This design was run with a modified .lib file in place of the original IHP SG13G2 PDK's. Gate delays, capacitances and power were changed (see the excerpt below), so these are not the results of the original IHP SG13G2. The PDK's .lef, .gds and wire RC files are unchanged.

`src/rtl/arb_param_core_if.sv`:
```
// Arbiter request/grant bus: requests, mask and configuration in, registered grant out.
//   req      NUM_REQ            request vector, bit i = requester i
//   req_mask NUM_REQ            1 = requester blocked
//   arb_mode 2                  0 fixed-prio, 1 round-robin, 2 weighted RR, 3 disabled
//   prio_top IDX_W              highest-priority index in fixed-priority mode
//   weights  NUM_REQ*WEIGHT_W   field i = WRR weight of requester i
//   gnt      NUM_REQ            one-hot grant
//   gnt_vld  1                  grant present
//   gnt_idx  IDX_W              binary index of the granted requester
interface arb_param_core_if #(
    parameter int unsigned NUM_REQ  = 4,
    parameter int unsigned WEIGHT_W = 3
);
    localparam int unsigned IDX_W = $clog2(NUM_REQ);

    logic [NUM_REQ-1:0]          req;
    logic [NUM_REQ-1:0]          req_mask;
    logic [1:0]                  arb_mode;
    logic [IDX_W-1:0]            prio_top;
    logic [NUM_REQ*WEIGHT_W-1:0] weights;
    logic [NUM_REQ-1:0]          gnt;
    logic                        gnt_vld;
    logic [IDX_W-1:0]            gnt_idx;

    // Requester / config side
    modport master (
        output req, req_mask, arb_mode, prio_top, weights,
        input  gnt, gnt_vld, gnt_idx
    );

    // Arbiter side
    modport slave (
        input  req, req_mask, arb_mode, prio_top, weights,
        output gnt, gnt_vld, gnt_idx
    );
endinterface

```
`src/rtl/arb_param_core.sv`:
```
// Parametrised N-way arbiter: fixed priority with programmable top, round-robin,
// weighted round-robin and disabled modes, with per-requester masking.
//   clk  rising-edge clock
//   rst  synchronous active-high reset
//   bus  arb_param_core_if.slave: req/req_mask/arb_mode/prio_top/weights in,
//        registered gnt/gnt_vld/gnt_idx out (one arbitration per cycle)
module arb_param_core #(
    parameter int unsigned NUM_REQ  = 4,
    parameter int unsigned WEIGHT_W = 3
) (
    input logic             clk,
    input logic             rst,
    arb_param_core_if.slave bus
);
    localparam int unsigned IDX_W = $clog2(NUM_REQ);

    localparam logic [1:0] MODE_FIXED = 2'd0;
    localparam logic [1:0] MODE_RR    = 2'd1;
    localparam logic [1:0] MODE_WRR   = 2'd2;

    logic [NUM_REQ-1:0]  eff_req;
    logic [IDX_W-1:0]    rr_ptr_q, rr_ptr_d;
    logic [IDX_W-1:0]    owner_q, owner_d;
    logic [WEIGHT_W-1:0] credit_q, credit_d, credit_eff;
    logic [1:0]          mode_q;
    logic [NUM_REQ-1:0]  gnt_d;
    logic [IDX_W-1:0]    idx_d;
    logic [IDX_W-1:0]    top;
    logic [IDX_W:0]      fx_hit, rr_hit;
    logic [WEIGHT_W-1:0] wgt [NUM_REQ];

    // First set bit of r at or after start, wrapping; MSB of result = found
    function automatic logic [IDX_W:0] search(input logic [NUM_REQ-1:0] r,
                                              input logic [IDX_W-1:0]   start);
        logic [IDX_W:0] res;
        int unsigned    p;
        res = '0;
        for (int unsigned k = 0; k < NUM_REQ; k++) begin
            p = 32'(start) + k;
            if (p >= NUM_REQ) p = p - NUM_REQ;
            if (!res[IDX_W] && r[IDX_W'(p)]) res = {1'b1, IDX_W'(p)};
        end
        return res;
    endfunction

    function automatic logic [IDX_W-1:0] next_idx(input logic [IDX_W-1:0] i);
        if (32'(i) == NUM_REQ - 1) return '0;
        return i + IDX_W'(1);
    endfunction

    assign eff_req = bus.req & ~bus.req_mask;
    assign top     = (32'(bus.prio_top) >= NUM_REQ) ? '0 : bus.prio_top;
    assign fx_hit  = search(eff_req, top);
    assign rr_hit  = search(eff_req, rr_ptr_q);

    // Unpack weight fields; a zero weight behaves as one
    always_comb begin
        for (int unsigned k = 0; k < NUM_REQ; k++) begin
            wgt[k] = bus.weights[k*WEIGHT_W +: WEIGHT_W];
            if (wgt[k] == '0) wgt[k] = WEIGHT_W'(1);
        end
    end

    // Next grant and arbitration state
    always_comb begin
        rr_ptr_d   = rr_ptr_q;
        owner_d    = owner_q;
        credit_d   = credit_q;
        gnt_d      = '0;
        idx_d      = '0;
        // Any mode change forfeits outstanding WRR credit
        credit_eff = (bus.arb_mode != mode_q) ? '0 : credit_q;
        credit_d   = credit_eff;

        case (bus.arb_mode)
            MODE_FIXED: begin
                if (fx_hit[IDX_W]) begin
                    idx_d = fx_hit[IDX_W-1:0];
                    gnt_d = NUM_REQ'(1) << idx_d;
                end
            end
            MODE_RR: begin
                if (rr_hit[IDX_W]) begin
                    idx_d    = rr_hit[IDX_W-1:0];
                    gnt_d    = NUM_REQ'(1) << idx_d;
                    rr_ptr_d = next_idx(idx_d);
                end
            end
            MODE_WRR: begin
                if (credit_eff != '0 && eff_req[owner_q]) begin
                    idx_d    = owner_q;
                    gnt_d    = NUM_REQ'(1) << idx_d;
                    credit_d = credit_eff - WEIGHT_W'(1);
                end else if (rr_hit[IDX_W]) begin
                    // Owner gone or credit spent: re-arbitrate in the same cycle
                    idx_d    = rr_hit[IDX_W-1:0];
                    gnt_d    = NUM_REQ'(1) << idx_d;
                    credit_d = wgt[idx_d] - WEIGHT_W'(1);
                    owner_d  = idx_d;
                    rr_ptr_d = next_idx(idx_d);
                end
            end
            default: begin
                credit_d = '0;
            end
        endcase
    end

    // State and registered outputs
    always_ff @(posedge clk) begin
        if (rst) begin
            rr_ptr_q    <= '0;
            owner_q     <= '0;
            credit_q    <= '0;
            mode_q      <= '0;
            bus.gnt     <= '0;
            bus.gnt_vld <= 1'b0;
            bus.gnt_idx <= '0;
        end else begin
            rr_ptr_q    <= rr_ptr_d;
            owner_q     <= owner_d;
            credit_q    <= credit_d;
            mode_q      <= bus.arb_mode;
            bus.gnt     <= gnt_d;
            bus.gnt_vld <= |gnt_d;
            bus.gnt_idx <= idx_d;
        end
    end
endmodule

```
`src/flat_wrapper.sv`:
```
// flat-port wrapper written by rule: the top's interface ports become plain ports
module arb_param_core_flat 
#(
    parameter int unsigned NUM_REQ  = 4,
    parameter int unsigned WEIGHT_W = 3
)
  (clk, rst, bus_req, bus_req_mask, bus_arb_mode, bus_prio_top, bus_weights, bus_gnt, bus_gnt_vld, bus_gnt_idx);
  arb_param_core_if #(.NUM_REQ(NUM_REQ), .WEIGHT_W(WEIGHT_W)) bus_i ();
  input logic clk;
  input logic rst;
  input wire logic [$bits(bus_i.req)-1:0] bus_req;
  input wire logic [$bits(bus_i.req_mask)-1:0] bus_req_mask;
  input wire logic [$bits(bus_i.arb_mode)-1:0] bus_arb_mode;
  input wire logic [$bits(bus_i.prio_top)-1:0] bus_prio_top;
  input wire logic [$bits(bus_i.weights)-1:0] bus_weights;
  output wire logic [$bits(bus_i.gnt)-1:0] bus_gnt;
  output wire logic [$bits(bus_i.gnt_vld)-1:0] bus_gnt_vld;
  output wire logic [$bits(bus_i.gnt_idx)-1:0] bus_gnt_idx;
  assign bus_i.req = bus_req;
  assign bus_i.req_mask = bus_req_mask;
  assign bus_i.arb_mode = bus_arb_mode;
  assign bus_i.prio_top = bus_prio_top;
  assign bus_i.weights = bus_weights;
  assign bus_gnt = bus_i.gnt;
  assign bus_gnt_vld = bus_i.gnt_vld;
  assign bus_gnt_idx = bus_i.gnt_idx;
  arb_param_core #(.NUM_REQ(NUM_REQ), .WEIGHT_W(WEIGHT_W)) u_core (.clk(clk), .rst(rst), .bus(bus_i));
endmodule
```
`config.mk`:
```
export PLATFORM = ihp-sg13g2
export DESIGN_NAME = arb_param_core_flat
export DESIGN_NICKNAME = d
export VERILOG_FILES = /design/src/rtl/arb_param_core_if.sv /design/src/rtl/arb_param_core.sv /design/src/flat_wrapper.sv
export SDC_FILE = /design/constraint.sdc
export NUM_CORES = 1
export LEC_CHECK = 0
export BUFFER_PORTS_ARGS = -buffer_cell sg13g2_buf_2
export CORE_UTILIZATION = 35
export DETAILED_ROUTE_END_ITERATION = 10
export LIB_FILES = /design/modified/sg13g2_stdcell_typ_1p20V_25C.lib
export PLACE_DENSITY = 0.53
export SETUP_SLACK_MARGIN = 0.02
export SLEW_MARGIN = 40
export SYNTH_ARGS = -nofsm -noshare
export SYNTH_HDL_FRONTEND = slang
export SYNTH_SLANG_ARGS = --single-unit
```
`constraint.sdc`:
```
create_clock -name clk -period 2 [get_ports clk]
set_clock_uncertainty 0.1 [all_clocks]
set_input_delay 0.3 -clock clk [delete_from_list [all_inputs] [get_ports clk]]
set_output_delay 0.3 -clock clk [all_outputs]
set_load 0.01 [all_outputs]
```
`ihp-sg13g2_excerpts/config.mk`:
```
# Excerpt of ihp-sg13g2/config.mk
# The design's config.mk overrides what is set with ?=.
export DONT_USE_CELLS += \
sg13g2_lgcp_1 \
sg13g2_sighold \
sg13g2_slgcp_1 \
sg13g2_dfrbp_2
export IO_PLACER_V ?= Metal2
export IO_PLACER_H ?= Metal3
export MIN_ROUTING_LAYER    ?= Metal2
export MAX_ROUTING_LAYER    ?= Metal5
```
`ihp-sg13g2_excerpts/tech.lef`:
```
# Excerpt of ihp-sg13g2/lef/sg13g2_tech.lef
LAYER Metal1
  TYPE ROUTING ;
  DIRECTION HORIZONTAL ;
  PITCH 0.42 ;
  WIDTH 0.16 ;
END Metal1
LAYER Metal2
  TYPE ROUTING ;
  DIRECTION VERTICAL ;
  PITCH 0.48 ;
  WIDTH 0.20 ;
END Metal2
LAYER Metal3
  TYPE ROUTING ;
  DIRECTION HORIZONTAL ;
  PITCH 0.42 ;
  WIDTH 0.20 ;
END Metal3
LAYER Metal4
  TYPE ROUTING ;
  DIRECTION VERTICAL ;
  PITCH 0.48 ;
  WIDTH 0.20 ;
END Metal4
LAYER Metal5
  TYPE ROUTING ;
  DIRECTION HORIZONTAL ;
  PITCH 0.42 ;
  WIDTH 0.20 ;
END Metal5
# Excerpt of ihp-sg13g2/lef/sg13g2_stdcell.lef
SITE CoreSite
  CLASS CORE ;
  SIZE 0.48 BY 3.78 ;
END CoreSite
```
`ihp-sg13g2_excerpts/setRC.tcl`:
```
# Excerpt of ihp-sg13g2/setRC.tcl
# kohm/um and pF/um, for estimates until the routed wires are extracted.
set_layer_rc -layer Metal2 -resistance 2.53519E-03 -capacitance 1.69121E-04
set_layer_rc -layer Metal3 -resistance 1.54329E-03 -capacitance 1.82832E-04
set_layer_rc -layer Metal4 -resistance 6.31424E-04 -capacitance 1.66454E-04
set_layer_rc -layer Metal5 -resistance 6.84051E-04 -capacitance 8.57431E-05
set_wire_rc -signal -resistance 2.07259E-03 -capacitance 1.73072E-04
set_wire_rc -clock -resistance 2.48603E-03 -capacitance 1.44812E-04
```
`ihp-sg13g2_excerpts/modified/cells.lib`:
```
/* Modified .lib (not the original IHP SG13G2 values) */
/* Excerpt of the modified library that the flow read. Cells: for some kinds of gate, the type with
   the most total area after synthesis of run 1. Some cells of the worst setup path after layout of
   run 1 are included. Some of that path's arcs have their delay table, with only the index points
   near the path's slews and loads. Of an arc's conditions, only those that set its delay on the
   path are kept. Further tables are examples, with their first few index points only. Other cells,
   attributes and tables are omitted. */
/* /design/modified/sg13g2_stdcell_typ_1p20V_25C.lib (modified) */
library (sg13g2_stdcell_typ_1p20V_25C) {
  delay_model : table_lookup;
  capacitive_load_unit (1,pf);
  leakage_power_unit : "1pW";
  time_unit : "1ns";
  voltage_unit : "1V";
  nom_voltage : 1.2;
  power_lut_template (POWER_7x7ds1) {
    variable_1 : input_transition_time;
    variable_2 : total_output_net_capacitance;
  }
  lu_table_template (TIMING_DELAY_7x7ds1) {
    variable_1 : input_net_transition;
    variable_2 : total_output_net_capacitance;
  }
  power_lut_template (passive_POWER_7x1ds1) {
    variable_1 : input_transition_time;
  }
  cell (sg13g2_a21oi_1) {
    area : 9.072;
    cell_leakage_power : 43.5013;
    pin (Y) {
      direction : "output";
      function : "!((A1*A2)+B1)";
      internal_power () {
        related_pin : "B1";
        rise_power (POWER_7x7ds1) {
          index_1 ("0.0186, 0.0966, 0.174");
          index_2 ("0.001, 0.0234, 0.039");
          values ( \
            "0.00185202, 0.00222153, 0.00218744", \
            "0.00180293, 0.00201601, 0.00205567", \
            "0.0019301, 0.00195279, 0.00200193" \
          );
        }
      }
    }
    pin (A1) {
      direction : "input";
      capacitance : 0.00334545;
    }
    pin (A2) {
      direction : "input";
      capacitance : 0.00338493;
    }
    pin (B1) {
      direction : "input";
      capacitance : 0.0031949;
    }
  }
  cell (sg13g2_a22oi_1) {
    area : 10.8486;
    pin (Y) {
      direction : "output";
      function : "!((A1*A2)+(B1*B2))";
      timing () {
        related_pin : "A1";
        timing_sense : negative_unate;
        timing_type : combinational;
        when : "(A2 * B1)";
        cell_rise (TIMING_DELAY_7x7ds1) {
          index_1 ("0.0186, 0.0966");
          index_2 ("0.001, 0.0234");
          values ( \
            "0.0470455, 0.161429", \
            "0.0713644, 0.190405" \
          );
        }
      }
    }
    pin (A1) {
      direction : "input";
      capacitance : 0.00344501;
    }
    pin (A2) {
      direction : "input";
      capacitance : 0.00343622;
    }
    pin (B1) {
      direction : "input";
      capacitance : 0.00337204;
    }
    pin (B2) {
      direction : "input";
      capacitance : 0.00334708;
    }
  }
  cell (sg13g2_and4_1) {
    area : 14.5152;
    cell_leakage_power : 62.2827;
    pin (X) {
      direction : "output";
      function : "(A*B*C*D)";
      timing () {
        related_pin : "A";
        timing_sense : positive_unate;
        timing_type : combinational;
        cell_rise (TIMING_DELAY_7x7ds1) {
          index_1 ("0.0186, 0.0966");
          index_2 ("0.001, 0.0234");
          values ( \
            "0.13654, 0.23598", \
            "0.172632, 0.272896" \
          );
        }
      }
    }
    pin (A) {
      direction : "input";
      capacitance : 0.00258305;
    }
    pin (B) {
      direction : "input";
      capacitance : 0.00272041;
    }
    pin (C) {
      direction : "input";
      capacitance : 0.0027154;
    }
    pin (D) {
      direction : "input";
      capacitance : 0.00272407;
    }
  }
  cell (sg13g2_buf_1) {
    area : 7.2576;
    pin (X) {
      direction : "output";
      function : "A";
      timing () {
        related_pin : "A";
        timing_sense : positive_unate;
        timing_type : combinational;
        cell_fall (TIMING_DELAY_7x7ds1) {
          index_1 ("0.0186, 0.0966, 0.174, 0.3294");
          index_2 ("0.0234, 0.039");
          values ( \
            "0.11868, 0.157051", \
            "0.15635, 0.194794", \
            "0.17981, 0.218374", \
            "0.214048, 0.252507" \
          );
        }
      }
    }
    pin (A) {
      direction : "input";
      capacitance : 0.00323665;
    }
  }
  cell (sg13g2_buf_8) {
    area : 23.5872;
    cell_leakage_power : 367.126;
    pin (X) {
      direction : "output";
      function : "A";
    }
    pin (A) {
      direction : "input";
      capacitance : 0.0122491;
    }
  }
  cell (sg13g2_dfrbpq_1) {
    area : 48.9888;
    cell_leakage_power : 285.889;
    pin (Q) {
      direction : "output";
      function : "IQ";
      timing () {
        related_pin : "CLK";
        timing_sense : non_unate;
        timing_type : rising_edge;
        cell_rise (TIMING_DELAY_7x7ds1) {
          index_1 ("0.0186, 0.0966");
          index_2 ("0.0234, 0.039, 0.0648");
          values ( \
            "0.296885, 0.354928, 0.451234", \
            "0.348001, 0.4062, 0.502026" \
          );
        }
      }
    }
    pin (CLK) {
      direction : "input";
      capacitance : 0.00315744;
      internal_power () {
        rise_power (passive_POWER_7x1ds1) {
          index_1 ("0.0186, 0.0966");
          values ( \
            "0.00762229, 0.00735574" \
          );
        }
      }
    }
    pin (D) {
      direction : "input";
      capacitance : 0.00161837;
    }
    pin (RESET_B) {
      direction : "input";
      capacitance : 0.00579879;
    }
    ff (IQ,IQN) {
      clear : "RESET_B'";
      clocked_on : "CLK";
      next_state : "D";
    }
  }
  cell (sg13g2_inv_1) {
    area : 5.4432;
    cell_leakage_power : 37.1719;
    pin (Y) {
      direction : "output";
      function : "!(A)";
      timing () {
        related_pin : "A";
        timing_sense : negative_unate;
        timing_type : combinational;
        cell_rise (TIMING_DELAY_7x7ds1) {
          index_1 ("0.0186, 0.0966");
          index_2 ("0.001, 0.0234");
          values ( \
            "0.0168631, 0.0696155", \
            "0.0326634, 0.104451" \
          );
        }
      }
    }
    pin (A) {
      direction : "input";
      capacitance : 0.00283878;
    }
  }
  cell (sg13g2_mux4_1) {
    area : 38.1024;
    cell_leakage_power : 306.884;
    pin (X) {
      direction : "output";
      function : "(A0*(!S0*!S1))+(A1*(S0*!S1))+(A2*(!S0*S1))+(A3*(S0*S1))";
      timing () {
        related_pin : "A0";
        timing_sense : positive_unate;
        timing_type : combinational;
        cell_rise (TIMING_DELAY_7x7ds1) {
          index_1 ("0.0186, 0.0966, 0.174");
          index_2 ("0.001, 0.0234");
          values ( \
            "0.175991, 0.277984", \
            "0.218171, 0.320337", \
            "0.253444, 0.356823" \
          );
        }
      }
    }
    pin (A0) {
      direction : "input";
      capacitance : 0.00294934;
    }
    pin (A1) {
      direction : "input";
      capacitance : 0.00292532;
    }
    pin (A2) {
      direction : "input";
      capacitance : 0.00294791;
    }
    pin (A3) {
      direction : "input";
      capacitance : 0.00301338;
    }
    pin (S0) {
      direction : "input";
      capacitance : 0.00874371;
    }
    pin (S1) {
      direction : "input";
      capacitance : 0.00531913;
    }
  }
  cell (sg13g2_nand3_1) {
    area : 9.072;
    cell_leakage_power : 41.8487;
    pin (Y) {
      direction : "output";
      function : "!(A*B*C)";
      timing () {
        related_pin : "C";
        timing_sense : negative_unate;
        timing_type : combinational;
        cell_rise (TIMING_DELAY_7x7ds1) {
          index_1 ("0.0186, 0.0966, 0.174, 0.3294");
          index_2 ("0.001, 0.0234, 0.039");
          values ( \
            "0.0313866, 0.0958941, 0.139441", \
            "0.0617536, 0.139592, 0.184045", \
            "0.0792797, 0.175198, 0.224006", \
            "0.102656, 0.231595, 0.291776" \
          );
        }
      }
    }
    pin (A) {
      direction : "input";
      capacitance : 0.00400288;
    }
    pin (B) {
      direction : "input";
      capacitance : 0.00418319;
    }
    pin (C) {
      direction : "input";
      capacitance : 0.00414105;
    }
  }
  cell (sg13g2_nor2_1) {
    area : 7.2576;
    cell_leakage_power : 46.4372;
    pin (Y) {
      direction : "output";
      function : "!(A+B)";
      timing () {
        related_pin : "A";
        timing_sense : negative_unate;
        timing_type : combinational;
        cell_rise (TIMING_DELAY_7x7ds1) {
          index_1 ("0.0186, 0.0966, 0.174");
          index_2 ("0.001, 0.0234");
          values ( \
            "0.0369142, 0.152167", \
            "0.0577373, 0.179555", \
            "0.0690518, 0.203452" \
          );
        }
      }
      internal_power () {
        related_pin : "B";
        rise_power (POWER_7x7ds1) {
          index_1 ("0.0186, 0.0966, 0.174");
          index_2 ("0.001, 0.0234");
          values ( \
            "0.00167468, 0.00198792", \
            "0.00161214, 0.00179802", \
            "0.00172767, 0.00178143" \
          );
        }
      }
    }
    pin (A) {
      direction : "input";
      capacitance : 0.00392248;
    }
    pin (B) {
      direction : "input";
      capacitance : 0.00376559;
    }
  }
  cell (sg13g2_o21ai_1) {
    area : 9.072;
    cell_leakage_power : 77.2504;
    pin (Y) {
      direction : "output";
      function : "!((A1+A2)*B1)";
      timing () {
        related_pin : "A1";
        timing_sense : negative_unate;
        timing_type : combinational;
        cell_rise (TIMING_DELAY_7x7ds1) {
          index_1 ("0.0186, 0.0966");
          index_2 ("0.001, 0.0234");
          values ( \
            "0.0882308, 0.295188", \
            "0.12586, 0.337962" \
          );
        }
      }
    }
    pin (A1) {
      direction : "input";
      capacitance : 0.00377614;
    }
    pin (A2) {
      direction : "input";
      capacitance : 0.00374147;
    }
    pin (B1) {
      direction : "input";
      capacitance : 0.00359479;
    }
  }
  cell (sg13g2_or3_1) {
    area : 12.7008;
    cell_leakage_power : 59.7423;
    pin (X) {
      direction : "output";
      function : "(A+B+C)";
      timing () {
        related_pin : "B";
        timing_sense : positive_unate;
        timing_type : combinational;
        cell_fall (TIMING_DELAY_7x7ds1) {
          index_1 ("0.0966, 0.174");
          index_2 ("0.001, 0.0234");
          values ( \
            "0.164086, 0.243103", \
            "0.186027, 0.266706" \
          );
        }
      }
    }
    pin (A) {
      direction : "input";
      capacitance : 0.00298336;
    }
    pin (B) {
      direction : "input";
      capacitance : 0.00290677;
    }
    pin (C) {
      direction : "input";
      capacitance : 0.00276354;
    }
  }
  cell (sg13g2_tiehi) {
    area : 7.2576;
    cell_leakage_power : 43.5496;
    pin (L_HI) {
      direction : "output";
      function : "1";
    }
  }
  cell (sg13g2_xor2_1) {
    area : 14.5152;
    cell_leakage_power : 66.5341;
    pin (X) {
      direction : "output";
      function : "(A^B)";
      timing () {
        related_pin : "A";
        timing_sense : positive_unate;
        timing_type : combinational;
        when : "!B";
        cell_rise (TIMING_DELAY_7x7ds1) {
          index_1 ("0.0966, 0.174");
          index_2 ("0.001, 0.0234, 0.039");
          values ( \
            "0.136965, 0.304705, 0.418955", \
            "0.168351, 0.335295, 0.449321" \
          );
        }
      }
    }
    pin (A) {
      direction : "input";
      capacitance : 0.00798593;
    }
    pin (B) {
      direction : "input";
      capacitance : 0.0071385;
    }
  }
}
```
(results with the modified .lib)
### Yosys cells after proc, flatten, opt, wreduce, memory -nomap -nowiden

Index checks and enable logic that the tools add are counted.

* shifts and indexed selects: 3
* order comparisons: 18
* add/subtract/negate cells: 17
* eq/ne operators: 7
* multipliers: 0
* reductions and logical operators: 24
* bitwise logic cells: 4
* multiplexer cells: 65
* div/mod/pow operators: 0

Operators by type and width (number)
* 3-bit two-way mux: 17
* 2-bit two-way mux: 17
* 2-bit by 3-bit less-than comparator with 1-bit output, second input constant: 9
* 3-bit greater-or-equal comparator, second input constant: 7
* 1-bit binary-select mux with 2-bit select: 9
* 2-bit by 1-bit subtractor with 2-bit output, second input constant: 8
* 1-bit two-way mux: 14
* 2-bit by 2-bit adder with 3-bit output, second input constant: 4
* 3-bit zero test: 4
* 4-bit two-way mux: 3
* 4-bit case mux with 3 select lines: 1
* 1-bit by 2-bit << shifter with 4-bit output, first input constant: 3
* 1-bit logical AND: 7
* 2-bit by 1-bit adder with 3-bit output, second input constant: 2
* 3-bit binary-select mux with 2-bit select: 1
* 2-bit by 3-bit greater-or-equal comparator with 1-bit output, second input constant: 2
* 1-bit zero test: 6
* 2-bit case mux with 3 select lines: 1
* 3-bit case mux with 2 select lines: 1
* 3-bit by 1-bit subtractor with 3-bit output, second input constant: 2
* 4-bit AND: 1
* 2-bit == test, second input constant: 2
* 2-bit by 1-bit inequality test with 1-bit output, second input constant: 2
* 4-bit NOT: 1
* 14 further kinds: 14

* bits in writable memories: 0
* logic and storage cells: 145
* bits in latches: 0
* register bits: 16
* bits in read-only memories: 0
* memories kept: 0

### Longest topological paths before layout

Gate-level depths: netlist of run 1.

* depth after elaboration: 23
* mapped depth: 9
* gate-level depth less buffers: 7

### Worst setup path after synthesis of run 1

No wires, ideal clock.

* path kind: input -> register
* start point: input port bus_req[0]
* end point: register u_core.credit_q[1]
* stages on the path: 7
* setup slack: 0.307 ns
* arrival: 1.434 ns
* required time: 1.742 ns
* cell sequence: nor2b_1 -> a221oi_1 -> o21ai_1 -> buf_4 -> mux4_1 -> xor2_1 -> a21o_1

* cells in the longest elaborated chain, start to end: 21
* elaborated cells between the ends (all ways): 30
* classes of those cells: add/sub (1); mux (20); bitwise (2); reduce/logical (7)

RTL lines
* start, declared: RTL line flat_wrapper.sv:11 `input wire logic [$bits(bus_i.req)-1:0] bus_req;`
* 4-bit AND *: RTL line arb_param_core.sv:51 `assign eff_req = bus.req & ~bus.req_mask;`
* 1-bit binary-select mux with 2-bit select: RTL line arb_param_core.sv:41 `if (!res[IDX_W] && r[IDX_W'(p)]) res = {1'b1, IDX_W'(p)};`
* 1-bit two-way mux (implied by the code): RTL line arb_param_core.sv:41
* 3-bit two-way mux: RTL line arb_param_core.sv:41
* 1-bit zero test: RTL line arb_param_core.sv:41
* 1-bit logical AND: RTL line arb_param_core.sv:41
* 3-bit two-way mux: RTL line arb_param_core.sv:41
* 1-bit zero test: RTL line arb_param_core.sv:41
* (+4 left out)
* 3-bit two-way mux: RTL line arb_param_core.sv:41
* 2-bit NOT with 3-bit output (implied by the code): RTL line arb_param_core.sv:98 `credit_d = wgt[idx_d] - WEIGHT_W'(1);`
* 3-bit binary-select mux with 2-bit select: RTL line arb_param_core.sv:98
* 3-bit two-way mux (implied by the code) (2 in a row): RTL line arb_param_core.sv:98
* 3-bit by 1-bit subtractor with 3-bit output: RTL line arb_param_core.sv:98
* 3-bit two-way mux: RTL line arb_param_core.sv:94 `end else if (rr_hit[IDX_W]) begin`
* 3-bit two-way mux *: RTL line arb_param_core.sv:90 `if (credit_eff != '0 && eff_req[owner_q]) begin`
* 3-bit case mux with 2 select lines *: RTL line arb_param_core.sv:75 `case (bus.arb_mode)`
* end signal, assigned: RTL line arb_param_core.sv:122 `credit_q <= credit_d;`
* end, declared: RTL line arb_param_core.sv:24 `logic [WEIGHT_W-1:0] credit_q, credit_d, credit_eff;`

Every way passes the cells marked *; elsewhere a longest branch is shown, timed or not. The select of a mux whose other input is x is not followed.
A chain may end at the register's enable or synchronous reset.

### Worst setup path after layout of run 1

* start point: register u_core.rr_ptr_q[1]
* end point: register u_core.credit_q[1]

* cells in the longest elaborated chain, start to end: 22
* elaborated cells between the ends (all ways): 41
* classes of those cells: add/sub (8); order compare (4); mux (22); bitwise (1); reduce/logical (6)

RTL lines
* start, declared: RTL line arb_param_core.sv:22 `logic [IDX_W-1:0] rr_ptr_q, rr_ptr_d;`
* start signal, assigned: RTL line arb_param_core.sv:120 `rr_ptr_q <= rr_ptr_d;`
* branches (longest 13 deep; another with 2-bit by 1-bit adder with 3-bit output)
* 3-bit two-way mux *: RTL line arb_param_core.sv:41
* 2-bit NOT with 3-bit output (implied by the code): RTL line arb_param_core.sv:98
* 3-bit binary-select mux with 2-bit select: RTL line arb_param_core.sv:98
* 3-bit two-way mux (implied by the code) (2 in a row): RTL line arb_param_core.sv:98
* 3-bit by 1-bit subtractor with 3-bit output: RTL line arb_param_core.sv:98
* 3-bit two-way mux *: RTL line arb_param_core.sv:94
* 3-bit two-way mux *: RTL line arb_param_core.sv:90
* 3-bit case mux with 2 select lines *: RTL line arb_param_core.sv:75

Mark *: on every way between the ends. The select of a mux whose other input is x is not followed.

### Cells and area after synthesis of run 1, for the excerpt's cell types

Instances and area
* dfrbpq_1: number 16, total area 783.8 um2
* nor2_1: number 20, total area 145.2 um2
* a21oi_1: number 14, total area 127.0 um2
* mux4_1: number 3, total area 114.3 um2
* nand3_1: number 11, total area 99.8 um2
* o21ai_1: number 9, total area 81.6 um2
* a22oi_1: number 7, total area 75.9 um2
* inv_1: number 12, total area 65.3 um2
* xor2_1: number 4, total area 58.1 um2
* buf_8: number 2, total area 47.2 um2
* and4_1: number 2, total area 29.0 um2
* or3_1: number 2, total area 25.4 um2
* buf_1: number 1, total area 7.3 um2
* tiehi: number 1, total area 7.3 um2
* types not in the excerpt (18): number 59, total area 635.0 um2
* all cells: number 163, total area 2302.2 um2

### Cell delays on the worst setup path of the routed design of run 1

Extracted parasitics: loads include the wires, and delays are computed at the effective capacitance, not at the whole load.

* path kind: register -> register
* launch clock arrival: 0.2184 ns

Arc by arc
* dfrbpq_1: pins CLK to Q, edge in and out rise to rise, input wire delay 0.0000 ns, input transition 0.0455 ns, fanout 5, load 0.0249 pF, cell delay 0.3201 ns
* nand3b_1: pins C to Y, edge in and out rise to fall, input wire delay 0.0002 ns, input transition 0.1434 ns, fanout 2, load 0.0104 pF, cell delay 0.1572 ns
* nand3_1: pins C to Y, edge in and out fall to rise, input wire delay 0.0001 ns, input transition 0.1150 ns, fanout 1, load 0.0048 pF, cell delay 0.0800 ns
* a22oi_1: pins A2 to Y, edge in and out rise to fall, input wire delay 0.0000 ns, input transition 0.0568 ns, fanout 3, load 0.0216 pF, cell delay 0.1335 ns
* buf_1: pins A to X, edge in and out fall to fall, input wire delay 0.0004 ns, input transition 0.1301 ns, fanout 5, load 0.0309 pF, cell delay 0.1849 ns
* or3_1: pins B to X, edge in and out fall to fall, input wire delay 0.0002 ns, input transition 0.1123 ns, fanout 1, load 0.0043 pF, cell delay 0.1802 ns
* a22oi_1: pins A1 to Y, edge in and out fall to rise, input wire delay 0.0000 ns, input transition 0.0397 ns, fanout 3, load 0.0197 pF, cell delay 0.1502 ns
* xor2_1: pins A to X, edge in and out rise to rise, input wire delay 0.0001 ns, input transition 0.1710 ns, fanout 1, load 0.0056 pF, cell delay 0.2017 ns
* a21o_1: pins A2 to X, edge in and out rise to rise, input wire delay 0.0000 ns, input transition 0.1060 ns, fanout 1, load 0.0044 pF, cell delay 0.1146 ns

* arrival: 1.7420 ns
* required time: 1.9676 ns
* setup slack: 0.2256 ns

(results with the modified .lib)
==> results.toml, run 1 <==
[outcome]
status = "completed"

[floorplanning]
taps = 0
initial_utilization = 0.360
core_area_mm2 = 0.00640
die-area_mm2 = 0.0135
rows = 21
ios = 33
die_h_um = 116
die_w_um = 116

[clocking]
clk_latency_ps = 220
htreeDepth = 2
cts_root_buf = "buf_4"
path_clk_slew_ps = 50
clock_sinks = 16
cts_setup_buffers = 0
ctsHoldBuffers = 0
clock_path_buffers = 2
numCtsBuffers = 5
cts_tree = "done"
cts_resized = 0

[yosys]
ys_dominant_reg_cell = "dfrbpq_1"
synth_top_cell_by_area = "dfrbpq_1"
synth_area_leaders = "dfrbpq_1 (34%), nor2_1 (6.3%), a21oi_1 (5.5%)"
synthesis.area_mm2 = 0.00230
synth_top_area_share = 0.340
ys_seq_area_frac = 0.340
postSynthAreaPerCell_um2 = 14.1
yosysWarnings = 1
netlist_instances = 163
synth-seq-cells = 16
ys_types = 32

[sta]
min_period_ps = 1770
tns_ps = 0
timing.slew.headroom = 0.908
finalSetupViolCount = 0
drv_fanout = 0
worstMarginPinSlew_ps = 232
post-route-period-util = 0.887
rsz0062_at_grt = "false"
whs_ps = 196
slew_violations = 0
hold_viol = 0
max_freq_mhz = 564

[drt]
routed_wl_mm = 4.84
dr_wl_metal4_um = 131
vias_per_cell = 5.92
highest_layer = "Metal4"
ant_nets = 0
drc_errors = 0
wl_metal3_mm = 2.08
metal2_length_mm = 2.63
vias = 1331
drtPass1Iterations = 4
wl_per_cell_um = 21.5
drt_iter0_markers = 63

[placed_design]
place_area_mm2 = 0.00274
place.gp.congestion = 0.556
dp.cells = 220
dpl.hpwl_mm = 4.01
port_buffers = 32

[grt]
grt_pass1_wl_mm = 7.96
first_global_vias = 1375
grt_start_max_net_pins = 9
grtUsageTotal = 0.0510
overflow = 0
antenna_found_initial = 0

[setup_path]
path_class = "register to register"
cp_data_required_time_ps = 1970
startpoint_type = "register"
arrival_ps = 1740
critPathCaptureType = "register"
critical_path_peak_fanout = 5

[job]
max_cap_viol_count = 0

[hold_path]
hold_class = "input pin to register"

[cells_and_area]
fin_area_mm2 = 0.00282
mostFrequentLayoutCell = "buf_2"
stdcell_count = 225
final_cell_mix = "buf_2 (33), nor2_1 (20), dfrbpq_1 (16), tiehi (16), a21oi_1 (14)"
drive_gt1_frac = 0.191
syn_to_final_growth_pct = 22.3
fill_cells = 413
antenna_cells = 0
fin_nets = 253

[power]
leakage_nw = 166
ir_drop_uv = 2130
total_power_uw = 670
powerDensity_mw_per_mm2 = 238
==> per-stage QoR <==
stage,util,setup WS (ps)
after detailed placement,0.429,69.9
after floorplan,-,307
after CTS,0.440,219
after global routing,0.440,71.5
final,0.440,226
after global placement,0.429,116
==> final timing paths <==
kind,startpoint,endpoint,slack [ps],depth (start not counted)
worst max-delay path,u_core.rr_ptr_q[1]$_SDFFE_PP0P_,u_core.credit_q[1]$_SDFF_PP0_,230,8
worst min-delay path,rst,u_core.owner_q[0]$_SDFFE_PP0P_,200,2
worst max register to register,u_core.rr_ptr_q[1]$_SDFFE_PP0P_,u_core.credit_q[1]$_SDFF_PP0_,230,8
worst min register to register,u_core.rr_ptr_q[1]$_SDFFE_PP0P_,u_core.rr_ptr_q[1]$_SDFFE_PP0P_,350,2
==> critical path, cell delays in order, from the launching register on <==
cell and delay, ps:
dfrbpq_1 320, nand3b_1 160, nand3_1 80, a22oi_1 130
buf_1 180, or3_1 180, a22oi_1 150, xor2_1 200
a21o_1 110
==> cells in the mapped netlist, drive strengths merged, types with 4 or more instances <==
library cell / count
nand2: 11
buf: 4
dfrbpq: 16
a221oi: 5
nor2: 20
a21oi: 14
nor3: 7
nor2b: 11
xor2: 4
nand3: 11
inv: 12
a22oi: 7
o21ai: 9
nand2b: 5
a21o: 4
==> state kept, by name, indices dropped and copies added, names as in the netlist <==
register            cells
u_core.credit_q         3
u_core.mode_q           2
u_core.bus.gnt          4
u_core.owner_q          2
u_core.bus.gnt_idx      2
u_core.rr_ptr_q         2
u_core.bus.gnt_vld      1
==> layer usage <==
metal	vias to the layer above	track usage
Metal1	709	-
Metal2	589	0.130
Metal3	33	0.0783
Metal4	0	0.00246
Metal5	-	0
==> where the power goes <==
group | switching [mW] | total (mW) | internal (mW)
clock network | 0.0845 | 0.171 | 0.0861
registers | 0.00912 | 0.325 | 0.316
logic | 0.105 | 0.175 | 0.0695
==> cell type report <==
cell class	instances	area (µm²)	share of cell area
Clock buffer	5	72.6	0.0258
Inverter	12	65.3	0.0232
Multi-Input combinational cell	130	1380	0.489
Sequential cell	16	784	0.278
Tie cell	16	116	0.0412
Timing Repair Buffer	46	401	0.142
==> kinds of logic after synthesis <==
logic type             Yosys count  synth area share
buffers and inverters           16            0.0583
AND/OR/NAND/NOR                 80             0.316
AO/OA/AOI/OAI                   39             0.177
other                            1           0.00315
flip-flops                      16             0.340
XOR/XNOR                         5            0.0315
multiplexers                     6            0.0733
Note: power is estimated with default switching activity, not from simulation.
==> inputs of run 2 (changes only) <==
==> constraint.sdc (replaced) <==
create_clock -name clk -period 2 [get_ports clk]
set_clock_uncertainty 0.1 [all_clocks]
set_input_delay 0.4 -clock clk [delete_from_list [all_inputs] [get_ports clk]]
set_output_delay 0.4 -clock clk [all_outputs]
set_load 0.01 [all_outputs]
(results with the modified .lib)
==> run 2 against run 1 <==
Compared with the run above: critical path type is now input pin to register; combinational power is 2% higher; clock power is 3% lower; die area stayed put; critical endpoint unchanged; global-route usage is 0.31 points higher; sequential cell count stayed put; worst hold slack better by 99 ps; count of clock-buffer cells in the layout stayed put; utilization is 0.71 points higher; highest routed layer is now Metal5; largest cell class unchanged.
==> results.toml, run 2 (synthesized netlist as in run 1, its figures left out) <==
[floorplanning]
die-area_mm2 = 0.0135
taps = 0
ios = 33
die_h_um = 116
core_area_mm2 = 0.00640
rows = 21
initial_utilization = 0.360
die_w_um = 116

[sta]
slew_violations = 0
hold_viol = 0
min_period_ps = 1770
whs_ps = 295
post-route-period-util = 0.883
max_freq_mhz = 566
worstMarginPinSlew_ps = 227
finalSetupViolCount = 0
tns_ps = 0
drv_fanout = 0
timing.slew.headroom = 0.910
rsz0062_at_grt = "false"

[setup_path]
path_class = "input pin to register"
rr_endpoint = "u_core.credit_q[1]$_SDFF_PP0_"
critPathCaptureType = "register"
worst-r2r-setup-slack_ps = 310
critical_path_peak_fanout = 5
cp_data_required_time_ps = 1960
arrival_ps = 1730
crit_path_end = "u_core.credit_q[1]$_SDFF_PP0_"
startpoint_type = "input pin"
setup.worst_path.start = "bus_req[0]"
reg2reg_depth = 8
rr_startpoint = "u_core.rr_ptr_q[1]$_SDFFE_PP0P_"

[grt]
grt_start_max_net_pins = 9
overflow = 0
metal4_usage = 0.00246
grt_pass1_wl_mm = 8.35
grt-busiest-layer = "Metal2"
grtUsageTotal = 0.0540
grt_util_metal3 = 0.0819
antenna_found_initial = 0
first_global_vias = 1426
grtUsagemetal2 = 0.140

[outcome]
status = "completed"

[cells_and_area]
fin_area_mm2 = 0.00286
fill_cells = 417
fin_nets = 260
drive_gt1_frac = 0.185
largest_reg_flops = 4
mostFrequentLayoutCell = "buf_2"
final_cell_mix = "buf_2 (34), nor2_1 (20), buf_1 (19)"
top_register = "u_core.bus.gnt"
reg_top3 = "u_core.bus.gnt (4), u_core.credit_q (3)"
antenna_cells = 0
syn_to_final_growth_pct = 24.3

[clocking]
numCtsBuffers = 5
clk_latency_ps = 210
clock_sinks = 16
cts_root_buf = "buf_4"
htreeDepth = 2
cts_tree = "done"
cts_setup_buffers = 0
clock_path_buffers = 2
cts_resized = 0
path_clk_slew_ps = 40
ctsHoldBuffers = 0

[hold_path]
hold_class = "input pin to register"
min_from = "rst"

[drt]
drc_errors = 0
ant_nets = 0
drt_iter0_markers = 65
vias_per_cell = 5.84
wl_metal3_mm = 2.07
metal2_length_mm = 2.69
vias = 1355
routed_wl_mm = 4.96
wl_per_cell_um = 21.4
drtPass1Iterations = 4
dr_wl_metal4_um = 187

[power]
powerDensity_mw_per_mm2 = 234
leakage_nw = 163
ir_drop_uv = 1620

[placed_design]
place.gp.congestion = 0.558
dpl.hpwl_mm = 4.28
port_buffers = 32
place_area_mm2 = 0.00279

[job]
max_cap_viol_count = 0
run 2: cell count changes in the layout (fill, tap and decap cells not counted):
cell   change
buf_2      +1
buf_1      +7
buf_4      -1
run 2: worst min path at each step:
stage,to,slack (ps),depth (start not counted)
final,u_core.owner_q[0]$_SDFFE_PP0P_,300,2
after global routing,u_core.mode_q[0]$_SDFF_PP0_,300,2
after CTS,u_core.owner_q[0]$_SDFFE_PP0P_,300,2
after detailed placement,u_core.rr_ptr_q[0]$_SDFFE_PP0P_,290,2
after global placement,u_core.rr_ptr_q[0]$_SDFFE_PP0P_,290,2
after floorplan,u_core.rr_ptr_q[0]$_SDFFE_PP0P_,260,2
run 2: report_power, final:
part	switching [mW]	internal, mW
logic	0.107	0.0721
registers	0.00799	0.316
clock network	0.0795	0.0860
run 2: cell type report:
cell class	instances	area [µm²]	area share
timing repair buffer	53	446	0.156
multi-input combinational	130	1380	0.481
clock buffer	5	72.6	0.0254
inverter	12	65.3	0.0228
tie	16	116	0.0406
sequential	16	784	0.274
run 2: critical path: stages:
cell,delay [ps]
buf_2,80
nor2b_1,200
a221oi_1,110
o21ai_1,160
buf_2,150
buf_1,140
a21oi_1,50
a22oi_1,150
xor2_1,180
a21o_1,110
run 2: layer usage:
layer	up-vias	part of all wire
Metal1	721	-
Metal2	584	0.54
Metal3	48	0.42
Metal4	2	0.038
Metal5	-	0.00061
run 2: through the flow:
| stage | util | cells | worst slack, ps | power [mW] |
|---|---|---|---|---|
| after CTS | 0.447 | 232 | 244 | 0.677 |
| after floorplan | - | 178 | 207 | 0.445 |
| after global placement | 0.436 | 227 | 62.0 | 0.504 |
| final | 0.447 | 232 | 235 | 0.669 |
| after detailed placement | 0.436 | 227 | 23.5 | 0.507 |
| after global routing | 0.447 | 232 | 97.3 | 0.715 |
==> inputs of run 3 (changes only) <==
--- a/config.mk
+++ b/config.mk
@@ -6,10 +6,10 @@
 export NUM_CORES = 1
 export LEC_CHECK = 0
 export BUFFER_PORTS_ARGS = -buffer_cell sg13g2_buf_2
-export CORE_UTILIZATION = 35
+export CORE_UTILIZATION = 30
 export DETAILED_ROUTE_END_ITERATION = 10
 export LIB_FILES = /design/modified/sg13g2_stdcell_typ_1p20V_25C.lib
-export PLACE_DENSITY = 0.53
+export PLACE_DENSITY = 0.47
 export SETUP_SLACK_MARGIN = 0.02
 export SLEW_MARGIN = 40
 export SYNTH_ARGS = -nofsm -noshare
(results with the modified .lib)
==> run 3 against run 2 <==
Compared with the run above: utilization shrank 5.2 points; worst hold slack lost 2.7 ps; setup slack gained 21 ps; non-clock buffer count shrank 2; via count grew 0.37%; fmax grew 1.2%; power grew 0.82%.
==> results.toml, run 3 (synthesized netlist as in run 1, its figures left out) <==
[drt]
routed_wl_mm = 4.97
drt_iter0_markers = 83
drc_errors = 0
vias_per_cell = 5.91
drtPass1Iterations = 4
dr_wl_metal4_um = 113
wl_per_cell_um = 21.6
ant_nets = 0
vias = 1360
wl_metal3_mm = 2.24
metal2_length_mm = 2.62

[clocking]
ctsHoldBuffers = 0
clock_path_buffers = 2
clock_sinks = 16
numCtsBuffers = 5
clk_latency_ps = 220
cts_setup_buffers = 0
path_clk_slew_ps = 50
cts_tree = "done"
cts_root_buf = "buf_4"
cts_resized = 0
htreeDepth = 2

[floorplanning]
die-area_mm2 = 0.0150
initial_utilization = 0.319
die_h_um = 123
die_w_um = 123
ios = 33
rows = 22
taps = 0
core_area_mm2 = 0.00722

[job]
max_cap_viol_count = 0

[cells_and_area]
top_register = "u_core.bus.gnt"
largest_reg_flops = 4
seq_area_um2 = 784
drive_gt1_frac = 0.183
final_cell_mix = "buf_2 (32), nor2_1 (20), buf_1 (18)"
fin_nets = 258
mostFrequentLayoutCell = "buf_2"
fill_cells = 481
antenna_cells = 0
syn_to_final_growth_pct = 23.8
multiInputGateArea_mm2 = 0.00138
reg_top3 = "u_core.bus.gnt (4), u_core.credit_q (3)"

[setup_path]
arrival_ps = 1710
critical_path_peak_fanout = 6
reg2reg_depth = 6
cp_data_required_time_ps = 1970
cp_cell_sequence = "buf_2, nor2b_1, a221oi_1, o21ai_1, buf_4, mux4_1, xor2_1, a21o_1"
path_class = "input pin to register"
crit_family = "compound AO/OA/AOI/OAI gates"
crit_path_top_delay_cell = "mux4_1"
critPathCaptureType = "register"
cp_num_buf_inv = 2
cp_num_cells = 8
startpoint_type = "input pin"
max_stage_delay_ps = 340

[placed_design]
place.gp.congestion = 0.564
port_buffers = 32
dpl.hpwl_mm = 4.16

[sta]
post-route-period-util = 0.872
slew_violations = 0
drv_fanout = 0
whs_ps = 292
rsz0062_at_grt = "false"
hold_viol = 0
min_period_ps = 1740
finalSetupViolCount = 0
max_freq_mhz = 573
timing.slew.headroom = 0.903
tns_ps = 0
worstMarginPinSlew_ps = 243

[grt]
first_global_vias = 1351
grt_start_max_net_pins = 9
grtUsageTotal = 0.0460
overflow = 0
antenna_found_initial = 0
grt_pass1_wl_mm = 8.01

[power]
powerDensity_mw_per_mm2 = 237
ir_drop_uv = 2140
leakage_nw = 203

[outcome]
status = "completed"

[hold_path]
hold_class = "input pin to register"
hold_depth = 2
-- run 3: worst reg2reg max path, stage delays in order, from the launching register on --
cell	delay (ps)
dfrbpq_1	360
mux4_1	410
nand3_1	120
nand3_1	230
nor2_1	120
nand2_1	80
o21ai_1	130
-- run 3: per-layer routing --
metal | up-vias | share of wire | GRT usage
Metal3 | 40 | 0.45 | 0.0765
Metal4 | 0 | 0.023 | 0.00154
Metal1 | 715 | - | -
Metal5 | - | 0 | 0
Metal2 | 605 | 0.53 | 0.110
-- run 3: stage by stage --
stage	power (mW)	setup WS [ps]	util	instances	cell area, µm²
global route	0.719	112	0.395	230	2850
global placement	0.505	67.0	0.384	225	2780
CTS	0.683	238	0.395	230	2850
floorplan	0.445	207	-	178	2410
finish	0.674	256	0.395	230	2850
detailed placement	0.505	30.0	0.384	225	2780
-- run 3: worst paths after layout --
check	slack [ps]	end	start
min reg2reg	340	u_core.rr_ptr_q[1]$_SDFFE_PP0P_	u_core.rr_ptr_q[1]$_SDFFE_PP0P_
min	290	u_core.owner_q[0]$_SDFFE_PP0P_	rst
max	260	u_core.credit_q[1]$_SDFF_PP0_	bus_req[0]
max reg2reg	270	u_core.credit_q[2]$_SDFF_PP0_	u_core.owner_q[0]$_SDFFE_PP0P_
-- run 3: area by class of cell --
type | instances | area share
Sequential cell | 16 | 0.275
Multi-Input combinational cell | 130 | 0.483
Inverter | 12 | 0.0229
Timing Repair Buffer | 51 | 0.153
Tie cell | 16 | 0.0407
Clock buffer | 5 | 0.0255
-- run 3: power by group --
part           internal (mW)  switching, mW
sequential             0.316        0.00880
combinational         0.0710          0.106
clock                 0.0862         0.0865
total                  0.473          0.201
